## config.mk

```make
export PLATFORM = asap7
export DESIGN_NAME = rom_ram_copier_flat
export DESIGN_NICKNAME = d
export VERILOG_FILES = /design/src/rtl/rom_ram_copier_if.sv /design/src/rtl/rom_ram_copier.sv /design/src/flat_wrapper.sv
export SDC_FILE = /design/constraint.sdc
export NUM_CORES = 1
export LEC_CHECK = 0
export BUFFER_PORTS_ARGS = -buffer_cell BUFx4_ASAP7_75t_R
export CORE_UTILIZATION = 40
export CORNER = WC
export CTS_BUF_LIST = BUFx8_ASAP7_75t_R BUFx16f_ASAP7_75t_R
export DETAILED_ROUTE_END_ITERATION = 6
export PLACE_DENSITY = 0.79
export SYNTH_ARGS = -nofsm -noshare
export SYNTH_HDL_FRONTEND = slang
export SYNTH_SLANG_ARGS = --single-unit
export TNS_END_PERCENT = 50
```

## constraint.sdc

```tcl
# times in ps, capacitances in fF
create_clock -name clk -period 320 [get_ports clk]
set_input_delay 48 -clock clk [delete_from_list [all_inputs] [get_ports clk]]
set_output_delay 48 -clock clk [all_outputs]
set_load 1 [all_outputs]
```

## src/rtl/rom_ram_copier_if.sv

```systemverilog
// Bus bundle between the copier and the lab ROM/RAM plus its start/done front end.
`timescale 1ns/1ps
interface rom_ram_copier_if #(
    parameter int ADDR_W = 3,
    parameter int DATA_W = 4
);
    logic              start;
    logic [ADDR_W-1:0] rom_addr;
    logic [DATA_W-1:0] rom_data;
    logic [ADDR_W-1:0] ram_addr;
    logic [DATA_W-1:0] ram_din;
    logic              ram_we;
    logic [DATA_W-1:0] ram_dout;
    logic              busy;
    logic              done;
    logic              pass;
    logic [ADDR_W:0]   err_cnt;

    modport master (
        input  start, rom_data, ram_dout,
        output rom_addr, ram_addr, ram_din, ram_we, busy, done, pass, err_cnt
    );

    modport slave (
        output start, rom_data, ram_dout,
        input  rom_addr, ram_addr, ram_din, ram_we, busy, done, pass, err_cnt
    );
endinterface

```

## src/rtl/rom_ram_copier.sv

```systemverilog
// Copies every ROM word (XOR MASK) into RAM, then reads RAM back against ROM and counts mismatches.
// state  | meaning
// IDLE   | waiting for start, buses parked at 0
// COPY   | write rom_data^MASK to RAM at idx
// VERIFY | compare RAM against rom_data^MASK at idx
// DONE   | one-cycle done pulse, latch pass
`timescale 1ns/1ps
module rom_ram_copier #(
    parameter int                ADDR_W = 3,
    parameter int                DATA_W = 4,
    parameter logic [DATA_W-1:0] MASK   = '0
) (
    input  logic             clk,
    input  logic             rst_n,
    rom_ram_copier_if.master bus
);
    localparam int                DEPTH    = 2 ** ADDR_W;
    localparam logic [ADDR_W-1:0] IDX_LAST = ADDR_W'(DEPTH - 1);
    localparam logic [ADDR_W:0]   ERR_MAX  = (ADDR_W + 1)'(DEPTH);

    typedef enum logic [1:0] {S_IDLE, S_COPY, S_VERIFY, S_DONE} state_t;

    state_t            state_q, state_d;
    logic [ADDR_W-1:0] idx_q, idx_d;
    logic [ADDR_W:0]   err_cnt_q, err_cnt_d;
    logic              pass_q, pass_d;
    logic [ADDR_W-1:0] addr_s;
    logic [DATA_W-1:0] din_s;
    logic [DATA_W-1:0] exp_s;
    logic              we_s;

    assign exp_s = bus.rom_data ^ MASK;

    always_ff @(posedge clk or negedge rst_n) begin
        if (!rst_n) begin
            state_q   <= S_IDLE;
            idx_q     <= '0;
            err_cnt_q <= '0;
            pass_q    <= 1'b0;
        end else begin
            state_q   <= state_d;
            idx_q     <= idx_d;
            err_cnt_q <= err_cnt_d;
            pass_q    <= pass_d;
        end
    end

    always_comb begin
        state_d   = state_q;
        idx_d     = idx_q;
        err_cnt_d = err_cnt_q;
        pass_d    = pass_q;
        addr_s    = '0;
        din_s     = '0;
        we_s      = 1'b0;
        case (state_q)
            S_IDLE: begin
                if (bus.start) begin
                    state_d   = S_COPY;
                    idx_d     = '0;
                    err_cnt_d = '0;
                    pass_d    = 1'b0;
                end
            end
            S_COPY: begin
                addr_s = idx_q;
                din_s  = exp_s;
                we_s   = 1'b1;
                idx_d  = idx_q + 1'b1;
                if (idx_q == IDX_LAST) state_d = S_VERIFY;
            end
            S_VERIFY: begin
                addr_s = idx_q;
                // saturation keeps the counter inside ADDR_W+1 bits
                if ((bus.ram_dout != exp_s) && (err_cnt_q != ERR_MAX)) begin
                    err_cnt_d = err_cnt_q + 1'b1;
                end
                idx_d = idx_q + 1'b1;
                if (idx_q == IDX_LAST) state_d = S_DONE;
            end
            S_DONE: begin
                pass_d  = (err_cnt_q == '0);
                state_d = S_IDLE;
            end
            default: state_d = S_IDLE;
        endcase
    end

    assign bus.rom_addr = addr_s;
    assign bus.ram_addr = addr_s;
    assign bus.ram_din  = din_s;
    assign bus.ram_we   = we_s;
    assign bus.busy     = (state_q == S_COPY) || (state_q == S_VERIFY);
    assign bus.done     = (state_q == S_DONE);
    assign bus.pass     = pass_q;
    assign bus.err_cnt  = err_cnt_q;
endmodule

```

## src/flat_wrapper.sv

```systemverilog
// flat-port wrapper written by rule: the top's interface ports become plain ports
module rom_ram_copier_flat 
#(
    parameter int                ADDR_W = 3,
    parameter int                DATA_W = 4,
    parameter logic [DATA_W-1:0] MASK   = '0
)
  (clk, rst_n, bus_start, bus_rom_data, bus_ram_dout, bus_rom_addr, bus_ram_addr, bus_ram_din, bus_ram_we, bus_busy, bus_done, bus_pass, bus_err_cnt);
  rom_ram_copier_if #(.ADDR_W(ADDR_W), .DATA_W(DATA_W)) bus_i ();
  input  logic clk;
  input  logic rst_n;
  input wire logic [$bits(bus_i.start)-1:0] bus_start;
  input wire logic [$bits(bus_i.rom_data)-1:0] bus_rom_data;
  input wire logic [$bits(bus_i.ram_dout)-1:0] bus_ram_dout;
  output wire logic [$bits(bus_i.rom_addr)-1:0] bus_rom_addr;
  output wire logic [$bits(bus_i.ram_addr)-1:0] bus_ram_addr;
  output wire logic [$bits(bus_i.ram_din)-1:0] bus_ram_din;
  output wire logic [$bits(bus_i.ram_we)-1:0] bus_ram_we;
  output wire logic [$bits(bus_i.busy)-1:0] bus_busy;
  output wire logic [$bits(bus_i.done)-1:0] bus_done;
  output wire logic [$bits(bus_i.pass)-1:0] bus_pass;
  output wire logic [$bits(bus_i.err_cnt)-1:0] bus_err_cnt;
  assign bus_i.start = bus_start;
  assign bus_i.rom_data = bus_rom_data;
  assign bus_i.ram_dout = bus_ram_dout;
  assign bus_rom_addr = bus_i.rom_addr;
  assign bus_ram_addr = bus_i.ram_addr;
  assign bus_ram_din = bus_i.ram_din;
  assign bus_ram_we = bus_i.ram_we;
  assign bus_busy = bus_i.busy;
  assign bus_done = bus_i.done;
  assign bus_pass = bus_i.pass;
  assign bus_err_cnt = bus_i.err_cnt;
  rom_ram_copier #(.ADDR_W(ADDR_W), .DATA_W(DATA_W), .MASK(MASK)) u_core (.clk(clk), .rst_n(rst_n), .bus(bus_i));
endmodule
```

==> summary.md, run 1 <==
| Metric | Value |
|---|---|
| Relative slew margins | `71.23%` |
| Cell-by-cell trace of the critical path | `XNOR2x2 -> NOR2x1 -> BUFx4f` |
| Mean cell area of the mapped netlist | `about 0.13 µm²` |
| Sort of element at the start of the critical path | `register` |
| Via count normalized by instance count | `5.424` |
| Number of buffers on the longest clock path | `2` |
| Achievable Freq | `2.872 GHz` |
| Cell area after placement | `roughly 16 µm²` |
| Number of distinct standard cells referenced by the synthesized netlist | `22` |
| Endpoints failing setup | `15` |
| Most frequent standard cell in the layout excluding fill and tap cells | `BUFx4_ASAP7_75t_R` |
| Aggregate global-route resource usage | `around 6.1%` |
| Length of routed wiring on M2 | `80 µm` |
| Clock H-tree levels | `1` |
| TritonCTS Buffers | `3` |
| Post-layout min period | `348.2 ps` |
| Weighted congestion at the end of routability-driven global placement | `roughly 0.52` |
| Area of the die | `roughly 53 µm²` |
| Antenna Violating Nets Remaining | `0` |
| Total power density per cell area | `roughly 16000 nW/µm²` |
| Area share of the largest cell type after synthesis | `approximately a third` |
| Post-synthesis sequential area ratio | `34.35%` |
| Clock root cell | `BUFx8_ASAP7_75t_R` |
| Most frequent cells in the layout | `16 x BUFx4_ASAP7_75t_R, 10 x BUFx4f_ASAP7_75t_R, 10 x DFFASRHQNx1_ASAP7_75t_R, 10 x TIEHIx1_ASAP7_75t_R, 9 x INVx1_ASAP7_75t_R` |
| Number of vias after detailed routing | `a little over 900` |
| Area inside the core boundary | `~27 µm²` |
| Element type at the critical path end | `primary output` |
| Net count, final | `146` |
| Starting density of the core | `between 40% and 50%` |
| Slowest stage delay, CP | `slightly below 100 ps` |
| Top cell type by total area after synthesis | `DFFASRHQNx1_ASAP7_75t_R` |
| Run status | `finished, violations left` |
| Cell row count | `19` |
| Failing checks | `negative setup slack` |
| R2R setup slack | `-4 ps` |
| Cell class contributing the biggest share of worst-path delay | `flip-flops` |
| First-pass iteration count of the detailed router | `2` |
| CP max FO | `4` |
| Ant diodes | `0` |
| Count of endpoints failing hold in the final timing report | `0` |
| Depth of the worst register-to-register path | `6` |
| #FFs+latches synth | `10` |
| Length of routed M4 wiring | `roughly 32 µm` |
| Clock transition at the registers of the reported paths | `approximately 16 ps` |
| Layout area overhead | `57.33%` |
| Clock skew | `1.355 ps` |
| Die width | `7.252 µm` |
| Type of the worst setup path | `reg -> out` |
| Count of warnings emitted by yosys | `1` |
| Dominant cells by area after synthesis | `DFFASRHQNx1_ASAP7_75t_R 34%, XNOR2x2_ASAP7_75t_R 8.7%, AND3x1_ASAP7_75t_R 6.3%` |
| Number of top-level pins | `29` |
| Wire length per cell | `between 1 and 1.5 µm` |
| Number of maximum-capacitance violations | `0` |
| Crit path DAT | `about 300 ps` |
| R2r startpoint | `u_core.state_q[1]` |
| R2r endpoint | `u_core.bus.err_cnt[2]` |
| Final worst hold slack | `14.30 ps` |
| Initial DRC count | `9` |
| Global-route wire length before repair | `approximately 400 µm` |
| Setup ws final | `-28.22 ps` |
| Total length of routed wires | `~240 µm` |
| Clock latency on the worst-skew pair | `60 ps` |
| Reported leakage power | `227.1 nW` |
| Netlist Area Pre-Place | `about 11 µm²` |
| Transition time at the pin with the least slew margin | `around 90 ps` |
| Number of I/O port buffers | `28` |
| Required time at the endpoint of the critical path | `approximately 270 ps` |
| DRC viols | `0` |
| Post-route cell area | `17.36 µm²` |
| Largest net degree at the start of global routing | `11` |
| RSZ-0062 raised after global routing | `yes` |
| DP HPWL | `195.9 µm` |
| Fraction of final layout cells with drive strength greater than 1 | `a little over half` |
| Routed length on M3 | `roughly 120 µm` |
| Sum of overflow across all layers after global routing | `0` |
| Bufs and invs on worst path | `1` |
| Worst path slowest cell | `DFFASRHQNx1_ASAP7_75t_R` |
| Slew Limit Fails | `0` |
| Final-layout setup total negative slack | `-322.3 ps` |
| Clock sink total | `10` |
| Final worst-path cycle share | `108.8%` |
| Clock tree from TritonCTS | `done` |
| Post-Syn Instances | `86` |
| Number of global-route vias before repair | `985` |
| Vertical die dimension | `between 7 and 8 µm` |
| Min-Delay Path Class | `in -> async` |
| Peak supply drop | `between 10 and 15 mV` |
[what timing repair did]
item                       in CTS  in global routing
pin swaps                       7                  1
setup buffers                   3                  1
setup endpoints to repair      13                 20
resized for setup              18                  7
hold endpoints to repair       10                  0
hold buffers                    1                  0
[logic make-up (layout without fill, tap and decap cells)]
| logic type | count (synthesis) | count (layout) | share of synthesized area, % |
|---|---|---|---|
| AND/OR/NAND/NOR | 34 | 34 | 28.67 |
| XOR/XNOR | 8 | 8 | 11.62 |
| flip-flops | 10 | 10 | 34.35 |
| AO/OA/AOI/OAI | 17 | 17 | 15.98 |
| other | 1 | 10 | 0.3963 |
| buffers and inverters | 16 | 55 | 8.983 |
[layout make-up]
type	instances	area, µm²
clock buffers	4	0.6998
fillers	135	9.229
inverters	9	0.3937
multi-input cells	59	6.503
flip-flops and latches	10	3.791
well taps	38	1.108
tie cells	10	0.4374
repair buffers	42	4.432
[report_power, final]
group | switching (W) | leakage, nW | total (W) | internal [W]
sequential | 0.00000914 | 21.6 | 0.0000494 | 0.0000402
clock | 0.0000107 | 13.2 | 0.0000437 | 0.0000330
combinational | 0.0000727 | 192 | 0.000177 | 0.000104
[how the worst max path moves through the flow]
stage,from,end,cells after the start
detailed placement,u_core.state_q[1],u_core.bus.err_cnt[2],5
floorplan,u_core.idx_q[0],u_core.idx_q[2],5
global placement,u_core.bus.err_cnt[0],u_core.bus.err_cnt[3],4
global route,u_core.state_q[0],bus_ram_din[2],4
finish,u_core.state_q[1],bus_ram_addr[1],3
CTS,u_core.state_q[1],bus_ram_addr[2],3
[sequential cells by signal, indices dropped and copies added, names as in the netlist]
signal / cells
u_core.state_q: 2
u_core.bus.pass: 1
u_core.idx_q: 3
u_core.bus.err_cnt: 4
[cell usage after synthesis, drive strengths merged]
master / number
DFFASRHQN: 10
INV: 9
AND3: 8
AO21: 7
BUF: 7
NOR2: 7
XNOR2: 6
AND2: 5
OA211: 5
OR3: 4
NAND2: 3
AOI21: 2
NOR3: 2
OAI21: 2
OR2: 2
OR4: 2
XOR2: 2
AND4: 1
OA21: 1
TIEHI: 1
[metal layers]
metal / GRT usage, % / share of wire, % / vias up
M7: 0 / 0 / -
M6: 0 / 0 / 0
M5: 3.488 / 4.9 / 0
M4: 2.843 / 13 / 12
M3: 12.91 / 48 / 59
M2: 10.48 / 33 / 494
M1: - / - / 368
[through the flow]
| step | util (%) | worst slack [ps] | cells | power, W |
|---|---|---|---|---|
| floorplan | - | -10.43 | 95 | 0.0001530 |
| global placement | 58.39 | 9.979 | 163 | 0.0002001 |
| detailed placement | 58.39 | 4.125 | 163 | 0.0002020 |
| CTS | 63.87 | -32.72 | 171 | 0.0002612 |
| global route | 65.30 | -34.83 | 172 | 0.0002789 |
| finish | 65.30 | -28.22 | 172 | 0.0002702 |
(Power assumes the default switching activity.)
==> inputs of run 2 (changes only) <==
--- a/config.mk
+++ b/config.mk
@@ -5,12 +5,13 @@
 export SDC_FILE = /design/constraint.sdc
 export NUM_CORES = 1
 export LEC_CHECK = 0
+export ABC_AREA = 1
 export BUFFER_PORTS_ARGS = -buffer_cell BUFx4_ASAP7_75t_R
 export CORE_UTILIZATION = 40
 export CORNER = WC
 export CTS_BUF_LIST = BUFx8_ASAP7_75t_R BUFx16f_ASAP7_75t_R
 export DETAILED_ROUTE_END_ITERATION = 6
-export PLACE_DENSITY = 0.79
+export PLACE_DENSITY = 0.78
 export SYNTH_ARGS = -nofsm -noshare
 export SYNTH_HDL_FRONTEND = slang
 export SYNTH_SLANG_ARGS = --single-unit
==> summary.md, run 2 <==
| Metric | Value |
|---|---|
| Most frequent standard cell in the layout excluding fill and tap cells | `BUFx4_ASAP7_75t_R` |
| Die width | `7.549 µm (+4.1%)` |
| Required time at the endpoint of the critical path | `272 ps (about the same)` |
| Post-synthesis sequential area ratio | `30.77% (-3.6 points)` |
| Bufs and invs on worst path | `3 (+2)` |
| DRC viols | `0 (unchanged)` |
| R2r endpoint | `u_core.bus.err_cnt[0]` |
| Transition time at the pin with the least slew margin | `96.90 ps (+4.844 ps)` |
| Run status | `finished, violations left` |
| Aggregate global-route resource usage | `6.137% (+0.078 points)` |
| Via count normalized by instance count | `5.149 (-5.1%)` |
| Total area of sequential cells | `3.791 µm² (unchanged)` |
| Top cells by instance count after synthesis | `12 x INVx1_ASAP7_75t_R, 10 x DFFASRHQNx1_ASAP7_75t_R, 7 x AO21x1_ASAP7_75t_R, 7 x NAND2x1_ASAP7_75t_R, 7 x NAND2x2_ASAP7_75t_R` |
| Setup ws final | `-59.32 ps (-31.11 ps)` |
| #FFs+latches synth | `10 (unchanged)` |
| Relative slew margins | `69.72% (-1.5 points)` |
| Post-route cell area | `19.95 µm² (+15%)` |
| Number of top-level pins | `29 (unchanged)` |
| Clock H-tree levels | `1 (unchanged)` |
| Reported leakage power | `277.6 nW (+22%)` |
| R2r startpoint | `u_core.state_q[1]` |
| Fraction of registers with async set or reset after synthesis | `100.0% (unchanged)` |
| Clock share of power | `17.8% (+1.6 points)` |
| Clock latency on the worst-skew pair | `60 ps (about the same)` |
| Cell occurring most often along the worst timing path | `NAND2x2_ASAP7_75t_R` |
| Min-Delay Path Class | `in -> async` |
| Top cell type by total area after synthesis | `DFFASRHQNx1_ASAP7_75t_R` |
| Most frequent cell after synthesis | `INVx1_ASAP7_75t_R` |
| Net count, final | `173 (+18%)` |
| Starting density of the core | `41.42% (-0.080 points)` |
| Switching part of the total power | `35.30% (+1.1 points)` |
| Total power density per cell area | `12320 nW/µm² (-21%)` |
| Clock skew | `1.767 ps (+0.4111 ps)` |
| RSZ-0062 raised after global routing | `yes` |
| Largest net degree at the start of global routing | `11 (unchanged)` |
| Dominant cells by area after synthesis | `DFFASRHQNx1_ASAP7_75t_R 31%, NAND2x2_ASAP7_75t_R 8.3%, NAND3x1_ASAP7_75t_R 6.5%` |
| Setup slack at placement | `-28.85 ps (-32.97 ps)` |
| Cell class contributing the biggest share of worst-path delay | `flip-flops` |
| Post-Syn Instances | `97 (+13%)` |
| Endpoints failing setup | `22 (+7)` |
| Antenna Violating Nets Remaining | `0 (unchanged)` |
| Clock transition at the registers of the reported paths | `17 ps (about the same)` |
| Vertical die dimension | `7.549 µm (+4.1%)` |
| Cell area after placement | `17.70 µm² (+14%)` |
| CP max FO | `5 (+1)` |
| Worst path slowest cell | `DFFASRHQNx1_ASAP7_75t_R` |
| Netlist Area Pre-Place | `12.32 µm² (+12%)` |
| Total length of routed wires | `273 µm (+12%)` |
| Reg power frac | `17.5% (-0.8 points)` |
| Depth of the worst register-to-register path | `8 (+2)` |
| Type of the worst setup path | `reg -> out` |
| Failing checks | `negative setup slack` |
| Combined area of the multi-input logic cells | `7.582 µm² (+17%)` |
| Fraction of power consumed by combinational cells | `64.7% (-0.8 points)` |
| Peak supply drop | `9.381 mV (-12%)` |
| Clock sink total | `10 (unchanged)` |
| Fillers | `143 (+5.9%)` |
| Ant diodes | `0 (unchanged)` |
| Number of I/O port buffers | `28 (unchanged)` |
| Area of the die | `56.99 µm² (+8.4%)` |
| Element type at the critical path end | `primary output` |
| Number of buffers on the longest clock path | `2 (unchanged)` |
| Global-route wire length before repair | `464 µm (+15%)` |
| Cell-by-cell trace of the critical path | `INVx4 -> NAND2x2 -> NAND2x2 -> NAND2x2 -> INVx2 -> BUFx4f` |
| Number of global-route vias before repair | `1053 (+6.9%)` |
| Count of endpoints failing hold in the final timing report | `0 (unchanged)` |
| Cell row count | `20 (+1)` |
| TritonCTS Buffers | `3 (unchanged)` |
| First-pass iteration count of the detailed router | `2 (unchanged)` |
| Pint | `0.0001587 W (-11%)` |
| Slew Limit Fails | `0 (unchanged)` |
| Number of distinct standard cells referenced by the synthesized netlist | `22 (unchanged)` |
| Sum of overflow across all layers after global routing | `0 (unchanged)` |
| Initial DRC count | `6 (-3)` |
| Clock root cell | `BUFx8_ASAP7_75t_R` |
| Number of vias after detailed routing | `1035 (+11%)` |
| Achievable Freq | `2.636 GHz (-8.2%)` |
| Flip-flop count of the largest register after layout | `4 (unchanged)` |
| Most frequent cells in the layout | `19 x BUFx4_ASAP7_75t_R, 18 x BUFx2_ASAP7_75t_R, 10 x DFFASRHQNx1_ASAP7_75t_R, 10 x TIEHIx1_ASAP7_75t_R, 9 x NAND2x2_ASAP7_75t_R` |
| R2R setup slack | `-57 ps (-53 ps)` |
| Crit path DAT | `331 ps (+31 ps)` |
| Clock tree from TritonCTS | `done` |
| Switching power total | `0.00008673 W (-6.2%)` |
| Slowest stage delay, CP | `119 ps (+21 ps)` |
| Wire length per cell | `1.358 µm (-4.3%)` |
| Mean cell area of the mapped netlist | `0.1270 µm² (-1.0%)` |
| Fraction of final layout cells with drive strength greater than 1 | `58.39% (+5.4 points)` |
| Post-route core utilization | `67.06% (+1.8 points)` |
| Layout area overhead | `61.89%` |
| Area share of the largest cell type after synthesis | `30.77% (-3.6 points)` |
| Weighted congestion at the end of routability-driven global placement | `0.5091 (-2.4%)` |
| Area inside the core boundary | `29.74 µm² (+12%)` |
| Sort of element at the start of the critical path | `register` |
| Post-layout min period | `379.3 ps (+31.11 ps)` |
| Main flop type after synthesis | `DFFASRHQNx1_ASAP7_75t_R` |
| Number of maximum-capacitance violations | `0 (unchanged)` |
| DP HPWL | `213.9 µm (+9.2%)` |
| Final worst-path cycle share | `118.5% (+9.7 points)` |
| Count of warnings emitted by yosys | `1 (unchanged)` |
## run 2: final cells by class
class                      count  area share, %
inverter                      18          5.044
sequential                    10          19.01
tie                           10          2.193
clock buffer                   4          3.509
tap                           40          5.848
multi-input combinational     65          38.01
timing repair buffer          54          26.39
## run 2: how the worst max path moves through the flow
stage | startpoint | endpoint | slack [ps] | depth (start not counted)
2_1_floorplan | u_core.state_q[1] | u_core.bus.err_cnt[0] | -35 | 7
3_3_place_gp | u_core.state_q[1] | u_core.bus.err_cnt[2] | -21 | 7
3_5_place_dp | u_core.state_q[1] | u_core.bus.err_cnt[1] | -29 | 7
4_1_cts | u_core.state_q[1] | bus_ram_addr[0] | -61 | 6
5_1_grt | u_core.state_q[1] | bus_ram_addr[0] | -71 | 6
6_report | u_core.state_q[1] | bus_ram_addr[0] | -59 | 6
## run 2: worst register-to-register path: stages, from the launching register on
cell and delay (ps):
DFFASRHQNx1_ASAP7_75t_R 119, INVx4_ASAP7_75t_R 24, NAND2x2_ASAP7_75t_R 25, BUFx2_ASAP7_75t_R 41, AOI21x1_ASAP7_75t_R 20, BUFx3_ASAP7_75t_R 33
OAI21x1_ASAP7_75t_R 28, NAND3x1_ASAP7_75t_R 36, NAND2x2_ASAP7_75t_R 21
## run 2: cells by family after synthesis
kind of cell,share of synthesized area [%]
compound gates,16.80
other cells,0.3550
simple gates,35.03
flops,30.77
xor+xnor,7.811
buf+inv,9.231
## run 2: power by group through the flow
stage | Clock, W | Combinational [W] | Sequential [W]
6_report | 0.0000436 | 0.000159 | 0.0000430
4_1_cts | 0.0000436 | 0.000150 | 0.0000432
5_1_grt | 0.0000450 | 0.000166 | 0.0000436
3_3_place_gp | 0 | 0.000128 | 0.0000431
2_1_floorplan | 0 | 0.0000778 | 0.0000430
3_5_place_dp | 0 | 0.000129 | 0.0000434
## run 2: per-stage QoR
step / setup TNS (ps) / instances / hold WS (ps) / power (W)
finish: -1001 / 201 / 14.09 / 0.0002457
global route: -1227 / 201 / 14.92 / 0.0002546
CTS: -1070 / 197 / 15.11 / 0.0002372
detailed placement: -172.4 / 187 / 55.10 / 0.0001728
global placement: -132.9 / 187 / 55.28 / 0.0001711
floorplan: -228.1 / 106 / 19.75 / 0.0001208
## run 2: per-layer routing
| layer | routed length [µm] | global-route usage (%) | vias to the layer above |
|---|---|---|---|
| M2 | 102 | 12.42 | 549 |
| M6 | 0 | 0 | 0 |
| M7 | 0 | 0 | - |
| M1 | - | - | 419 |
| M5 | 6 | 1.689 | 0 |
| M3 | 139 | 12.92 | 56 |
| M4 | 26 | 2.804 | 11 |
## run 2: what timing repair did
| item | CTS | global route |
|---|---|---|
| hold buffers | 1 | 0 |
| endpoints found under the setup margin | 23 | 25 |
| setup buffers | 5 | 4 |
| hold endpoints to repair | 10 | 0 |
| gates resized for setup | 24 | 8 |
| pin swaps | 5 | 7 |
